`src/rtl/cafe_pkg.sv`:
```
`default_nettype none
// ============================================================================
// Module      : cafe_pkg
// Description : Shared coin codes, coin values and credit width for the
//               coffee vending controller.
// Revision    : 1.0 - initial release
// ============================================================================
package cafe_pkg;

    localparam int CREDIT_W = 5;

    localparam logic [1:0] COIN_NONE = 2'b00;
    localparam logic [1:0] COIN_5    = 2'b01;
    localparam logic [1:0] COIN_10   = 2'b10;
    localparam logic [1:0] COIN_20   = 2'b11;

    localparam logic [CREDIT_W-1:0] VAL_5  = 5'd5;
    localparam logic [CREDIT_W-1:0] VAL_10 = 5'd10;
    localparam logic [CREDIT_W-1:0] VAL_20 = 5'd20;

endpackage
`default_nettype wire

```
`src/rtl/cafe_coin_decoder.sv`:
```
`default_nettype none
// ============================================================================
// Module      : cafe_coin_decoder
// Description : Combinational map from the 2-bit coin code to its value.
// Revision    : 1.0 - initial release
// ============================================================================
module cafe_coin_decoder
    import cafe_pkg::*;
(
    input  logic [1:0]          code,
    output logic [CREDIT_W-1:0] value
);

    always_comb begin
        value = '0;
        case (code)
            COIN_NONE: value = '0;
            COIN_5:    value = VAL_5;
            COIN_10:   value = VAL_10;
            COIN_20:   value = VAL_20;
            default:   value = '0;
        endcase
    end

endmodule
`default_nettype wire

```
`src/rtl/cafe_machine.sv`:
```
`default_nettype none
// ============================================================================
// Module      : cafe_machine
// Description : Coin-operated coffee controller; accumulates credit and
//               pulses a registered dispense strobe with the change amount.
// Revision    : 1.0 - initial release
// ============================================================================
module cafe_machine
    import cafe_pkg::*;
#(
    parameter int PRICE = 15
) (
    input  logic                clk,
    input  logic                rst,
    input  logic [1:0]          in,
    output logic                out,
    output logic [CREDIT_W-1:0] change
);

    localparam logic [CREDIT_W-1:0] c_price = CREDIT_W'(PRICE);

    logic [CREDIT_W-1:0] r_credit;
    logic                r_out;
    logic [CREDIT_W-1:0] r_change;
    logic [CREDIT_W-1:0] w_coin_val;
    logic [CREDIT_W-1:0] w_sum;
    logic                w_buy;

    cafe_coin_decoder u_decoder (
        .code  (in),
        .value (w_coin_val)
    );

    // Credit never exceeds PRICE-5, so the sum peaks at 30 and fits 5 bits.
    assign w_sum = r_credit + w_coin_val;
    assign w_buy = (w_sum >= c_price);

    always_ff @(posedge clk) begin
        if (rst) begin
            r_credit <= '0;
            r_out    <= 1'b0;
            r_change <= '0;
        end else if (w_buy) begin
            r_credit <= '0;
            r_out    <= 1'b1;
            r_change <= w_sum - c_price;
        end else begin
            r_credit <= w_sum;
            r_out    <= 1'b0;
            r_change <= '0;
        end
    end

    assign out    = r_out;
    assign change = r_change;

endmodule
`default_nettype wire

```
`config.mk`:
```
export PLATFORM = asap7
export DESIGN_NAME = cafe_machine
export DESIGN_NICKNAME = d
export VERILOG_FILES = /design/src/rtl/cafe_pkg.sv /design/src/rtl/cafe_coin_decoder.sv /design/src/rtl/cafe_machine.sv
export SDC_FILE = /design/constraint.sdc
export NUM_CORES = 1
export LEC_CHECK = 0
export BUFFER_PORTS_ARGS = -buffer_cell BUFx2_ASAP7_75t_R
export CORE_ASPECT_RATIO = 1.2
export CORE_MARGIN = 1.2
export CORE_UTILIZATION = 53
export CORNER = BC
export CTS_BUF_LIST = BUFx8_ASAP7_75t_R
export CTS_CLUSTER_DIAMETER = 25
export CTS_CLUSTER_SIZE = 40
export DETAILED_ROUTE_END_ITERATION = 12
export PLACE_DENSITY = 0.78
export SLEW_MARGIN = 20
export SYNTH_ARGS = -nofsm -noshare
export SYNTH_HDL_FRONTEND = slang
export SYNTH_HIERARCHICAL = 1
export SYNTH_MINIMUM_KEEP_SIZE = 0
export SYNTH_SLANG_ARGS = --single-unit
export TNS_END_PERCENT = 30
```
`constraint.sdc`:
```
# times in ps, capacitances in fF
create_clock -name clk -period 200 [get_ports clk]
set_input_delay 30 -clock clk [delete_from_list [all_inputs] [get_ports clk]]
set_output_delay 30 -clock clk [all_outputs]
set_load 2 [all_outputs]
```
==> results.tsv, run 1 <==
metric	value	unit
outcome	finished clean	
worst-path-max-fanout	6	
syn_avg_cell_area	0.134	um2
p_clk_share	34.6	%
critical_path_required	230	ps
h-tree-depth	1	
maxCapViolCount	0	
critical_path_class	reg2reg	
synth_simple_gate_area_share	25.4	%
preCtsSetupSlack	-31.0	ps
clock-sinks	11	
p_switching	0.0746	mW
multi_input_area	6.97	um2
syn_to_final_growth	33.4	%
rows	18	
path_buf_inv	1	
grt_start_max_net_pins	9	
slew_headroom	84.7	%
yosysSeqAreaShare	28.8	%
cts_resized	0	
seqPwrFrac	33.8	%
nets	116	
seq_area	3.22	um2
p_comb_share	31.6	%
die_h	7.42	um
start_util	55.8	%
crit_path_max_incr_delay	45	ps
hold_violations	0	
cp_top_family	adder cells	
max_freq	5120	MHz
ff2ff_path_depth	7	
track_usage	5.01	%
cp.depth	7	
crit_path_top_delay_cell	DFFHQNx2	
first_global_vias	742	
place_area	14.3	um2
fin_ws	4.64	ps
dp.final_hpwl	158	um
slew_viol_final	0	
synth_xor_area_share	16.4	%
r2r_end	change[1]	
synth_compound_area_share	17.3	%
ios	10	
port_buffers	9	
syn-cell-area	11.1	um2
core	19.9	um2
fillerInstances	96	
antennaDiodeCount	0	
finalSetupTns	0	ps
dpl.cell_count	142	
globalRoute.totalOverflow	0	
end_kind	flip-flop	
hp-start	rst	
synthAdderAreaFrac	3.01	%
ir_drop	8.72	mV
cp_data_arrival_time	225	ps
setup_viol	0	
final_cells	146	
power_density	19200	nW/um2
antenna_left	0	
grt_pass1_wl	301	um
rsz0062_at_grt	false	
cts_buffers	3	
clkTransAtPathRegs	9	ps
hold_depth	3	
postLayoutCellArea	14.9	um2
clockBufferDepth	2	
start_kind	flip-flop	
worst_slew_pin_slew	48.9	ps
intPower	0.210	mW
p_sw_share	26.2	%
via_per_inst	4.77	
hold_slack	21.0	ps
period_needed	195	ps
ff2ff_setup_slack	5	ps
leakage	9.98	nW
ys_seq_elements	11	
synthCells	83	
worstPathCellList	NOR2x2, FAx1, INVx1, MAJx2, AOI21x1, XNOR2x2, OA211x2	
synth_comb_area_leader	simple AND/OR/NAND/NOR gates	
whs_endpoint	r_credit[1]	
hp-class	in2reg	
synth_cell_types	26	
r2r_start	r_credit[0]	
die_width	6.59	um
cts_tree	done	
drive_gt1_share	54.5	%
wl	170	um
fin_skew	0.960	ps
vias	696	
drt_iter0_drc	5	
syn_nets	88	
ctsRootBufferMaster	BUFx8	
drc_errors	0	
dr.pass1.iters	2	
synth_warnings	33	
clkLatencyLatePin	32	ps
gp_congestion	0.457	
avgRoutedWirePerCell	1.16	um
finalCritPeriodShare	97.7	%
die-area	48.9	um2
[per-stage QoR]
step / util (%) / total power [mW]
floorplan: - / 0.165
global placement: 71.6 / 0.187
detailed placement: 71.6 / 0.189
CTS: 74.5 / 0.287
global route: 74.5 / 0.294
finish: 74.5 / 0.285
[registers in the layout (all words and copies together), names as in the netlist]
register  count
change        5
r_credit      5
out           1
[kinds of logic (layout without fill, tap and decap cells)]
logic type,after synthesis,in the layout
AND/OR/NAND/NOR,26,26
XOR/XNOR,11,11
other,1,1
adder cells (fa/ha/maj),2,2
buffers and inverters,18,45
flip-flops,11,11
AO/OA/AOI/OAI,14,14
[power by group through the flow]
stage,clock network (mW),logic (mW),registers (mW)
final,0.0986,0.0900,0.0965
after global routing,0.103,0.0939,0.0968
after CTS,0.0996,0.0905,0.0966
after detailed placement,0,0.0903,0.0985
after global placement,0,0.0884,0.0984
after floorplan,0,0.0655,0.0997
[tightest hold or removal path, stage by stage]
cell	delay, ps
BUFx2	10
OR2x2	13
NOR3x1	10
[Yosys cell counts, drive strengths merged]
master | number | area share [%]
OR3 | 1 | 0.79
NAND2 | 7 | 5.5
AOI21 | 1 | 1.0
INV | 15 | 6.2
OA211 | 2 | 2.1
AND2 | 6 | 6.3
AND3 | 1 | 0.92
AO21 | 1 | 0.79
BUF | 3 | 2.6
XNOR2 | 10 | 15
TIELO | 1 | 0.39
AO211 | 1 | 2.1
OR2 | 1 | 0.79
FA | 1 | 1.8
AOI221 | 1 | 1.8
NOR3 | 5 | 7.2
NOR2 | 5 | 3.9
OA21 | 6 | 5.5
XOR2 | 1 | 1.4
MAJ | 1 | 1.2
DFFHQN | 11 | 29
OA31 | 2 | 3.9
[timing repair]
item,4_1_cts,5_1_grt
endpoints found under the setup margin,0,1
setup buffers,0,0
hold buffers,0,0
[final cells by class]
type | count | area share [%]
flip-flops and latches | 11 | 21.7
inverters | 15 | 5.40
clock buffers | 3 | 3.53
well taps | 36 | 7.07
clock inverters | 1 | 0.294
repair buffers | 26 | 14.8
multi-input cells | 53 | 46.9
tie cells | 1 | 0.294
[worst max path at each step]
stage / startpoint / to / slack (ps)
after global routing: r_credit[0] / change[1] / 0.04
final: r_credit[0] / change[1] / 5
after CTS: r_credit[0] / change[1] / 3
after global placement: in[1] / change[1] / -29
after floorplan: in[1] / change[4] / -22
after detailed placement: in[1] / change[1] / -31
[layout by cell type, fill, tap and decap left out, drive strengths merged, types with 2 or more instances in the layout]
master / n
OA31: 2
NOR2: 5
DFFHQN: 11
NOR3: 5
AND2: 6
OA21: 6
XNOR2: 10
OA211: 2
INV: 16
BUF: 29
NAND2: 7
[routing by layer]
metal	vias to the layer above	GRT usage [%]	routed length (um)
M6	0	0	0
M7	-	0	0
M4	6	2.52	8
M5	0	1.02	2
M1	302	-	-
M3	19	12.4	106
M2	369	7.88	53
Power figures use the tool's default switching activity.
==> inputs of run 2 (changes only) <==
==> constraint.sdc (replaced) <==
# times in ps, capacitances in fF
create_clock -name clk -period 200 [get_ports clk]
set_input_delay 40 -clock clk [delete_from_list [all_inputs] [get_ports clk]]
set_output_delay 40 -clock clk [all_outputs]
set_load 2 [all_outputs]
==> run 2 against run 1 <==
  * Register-to-register slack barely moved
  * First-iteration DRC count rose by 100%
  * Maximum frequency barely moved
  * Clock-buffer cell count did not move
  * Critical path type is now in2reg
  * Global-route usage fell by 0.072 points
  * Wire length did not move
  * Utilization rose by 1.4 points
  * Largest cell class unchanged
  * Sequential power barely moved
  * Combinational power rose by 3.4%
==> results.tsv, run 2 (synthesized netlist as in run 1, its figures left out) <==
metric	value	unit	change
outcome	finished clean		
cts_tree	done		
grt_pass1_wl	304	um	+1.0%
final_common_cell	BUFx3		
clockBufferDepth	2		unchanged
clock-sinks	11		unchanged
hold_violations	0		unchanged
period_needed	196	ps	+0.145 ps
cp_data_arrival_time	224	ps	about the same
clkLatencyLatePin	32	ps	about the same
max_freq	5110	MHz	about the same
drive_gt1_share	55.8	%	+1.2 points
leakage	10.3	nW	+3.1%
antenna_left	0		unchanged
grt_start_max_net_pins	9		unchanged
die_h	7.42	um	unchanged
wl	170	um	unchanged
rsz0062_at_grt	false		
p_sw_share	26.3	%	+0.096 points
vias	732		+5.2%
crit_path_top_delay_cell	XNOR2x2		
h-tree-depth	1		unchanged
path_buf_inv	4		+3
power_density	19100	nW/um2	-0.33%
nets	119		+2.6%
cts_buffers	3		unchanged
ir_drop	8.51	mV	-2.4%
dp.final_hpwl	153	um	-3.2%
via_per_inst	4.91		+3.1%
worst-path-max-fanout	6		unchanged
p_clk_share	34.5	%	about the same
end_kind	flip-flop		
intPower	0.213	mW	+1.4%
drt_iter0_drc	10		+5
cts_hold_buf	0		unchanged
critical_path_class	in2reg		
fillerInstances	98		+2.1%
critical_path_required	229	ps	about the same
worst_slew_pin_slew	47.3	ps	-1.60 ps
antennaDiodeCount	0		unchanged
syn_to_final_growth	35.9	%	
die_width	6.59	um	unchanged
rows	18		unchanged
clkTransAtPathRegs	9	ps	about the same
globalRoute.totalOverflow	0		unchanged
worstPathCellList	BUFx3, INVx8, AND2x4, INVx4, NOR2x2, FAx1, INVx1, MAJx2, AOI21x1, XNOR2x2, OA211x2		
p_comb_share	32.2	%	+0.6 points
r2r_start	r_credit[0]		
cp-startpoint	in[1]		
cp_top_family	adder cells		
crit_path_max_incr_delay	35	ps	-10 ps
start_kind	input pin		
fin_ws	4.49	ps	-0.145 ps
maxCapViolCount	0		unchanged
start_util	55.8	%	unchanged
final_cells	149		+2.1%
drc_errors	0		unchanged
p_switching	0.0760	mW	+1.9%
slew_viol_final	0		unchanged
finalCritPeriodShare	97.8	%	about the same
dpl.cell_count	144		+1.4%
gp_congestion	0.489		+7.2%
seqPwrFrac	33.3	%	-0.5 points
fin_skew	0.690	ps	-0.270 ps
first_global_vias	780		+5.1%
hp-start	rst		
ios	10		unchanged
slew_headroom	85.2	%	+0.50 points
die-area	48.9	um2	unchanged
ctsRootBufferMaster	BUFx8		
preCtsSetupSlack	-41.2	ps	-10.2 ps
avgRoutedWirePerCell	1.14	um	-2.0%
port_buffers	9		unchanged
dr.pass1.iters	2		unchanged
final_cell_mix	20 x BUFx3, 13 x INVx1, 11 x DFFHQNx1		
hp-class	in2reg		
setup_viol	0		unchanged
core	19.9	um2	unchanged
track_usage	4.94	%	-0.072 points
-- run 2: cell types whose count changed in the layout (fill, tap and decap cells not counted), sizes merged --
cell | before | now
BUF | 29 | 32
-- run 2: worst paths after layout --
kind,endpoint,slack [ps],cells past startpoint
min,r_credit[1],32,3
max reg2reg,change[1],5,7
min reg2reg,r_credit[3],82,3
max,change[1],4,11
-- run 2: through the flow --
step	instance area, um2	hold WS [ps]	utilization [%]	power [mW]	TNS, ps
4_1_cts	15.1	32.2	75.8	0.290	0
3_3_place_gp	14.4	65.6	72.4	0.189	-321
6_report	15.1	31.7	75.9	0.289	0
5_1_grt	15.1	32.8	75.9	0.298	0
2_1_floorplan	11.3	52.3	-	0.165	-160
3_5_place_dp	14.4	66.1	72.4	0.191	-346
-- run 2: worst reg2reg max path: cells and delay by family, from the launching register on --
family	cells	stage delay, ps
buf+inv	1	12
xor+xnor	1	35
simple gates	1	12
flops	1	46
compound gates	2	38
fa+ha+maj	2	49
-- run 2: area by class of cell --
class,instances,area (um2),area share (%)
Timing Repair Buffer,29,2.48,16.4
Tie cell,1,0.0437,0.289
Inverter,15,0.802,5.30
Multi-Input combinational cell,53,6.97,46.1
Sequential cell,11,3.21,21.2
Clock inverter,1,0.0583,0.385
Tap cell,36,1.05,6.94
Clock buffer,3,0.525,3.47
-- run 2: power groups by stage --
stage	clock, mW	combinational [mW]	sequential [mW]
global route	0.104	0.0972	0.0967
CTS	0.100	0.0935	0.0965
finish	0.0998	0.0931	0.0964
floorplan	0	0.0655	0.0995
detailed placement	0	0.0925	0.0984
global placement	0	0.0911	0.0983
-- run 2: repair_timing --
| action | in CTS | in global routing |
|---|---|---|
| setup buffers | 1 | 0 |
| pin swaps | 2 | 5 |
| resized for setup | 0 | 1 |
| gates cloned | 0 | 0 |
| endpoints found under the setup margin | 1 | 7 |
-- run 2: per-layer routing --
layer	track usage (%)	wire length, um
M7	0	0
M6	0	0
M5	0.509	1
M4	2.79	14
M3	11.8	101
M2	8.43	53
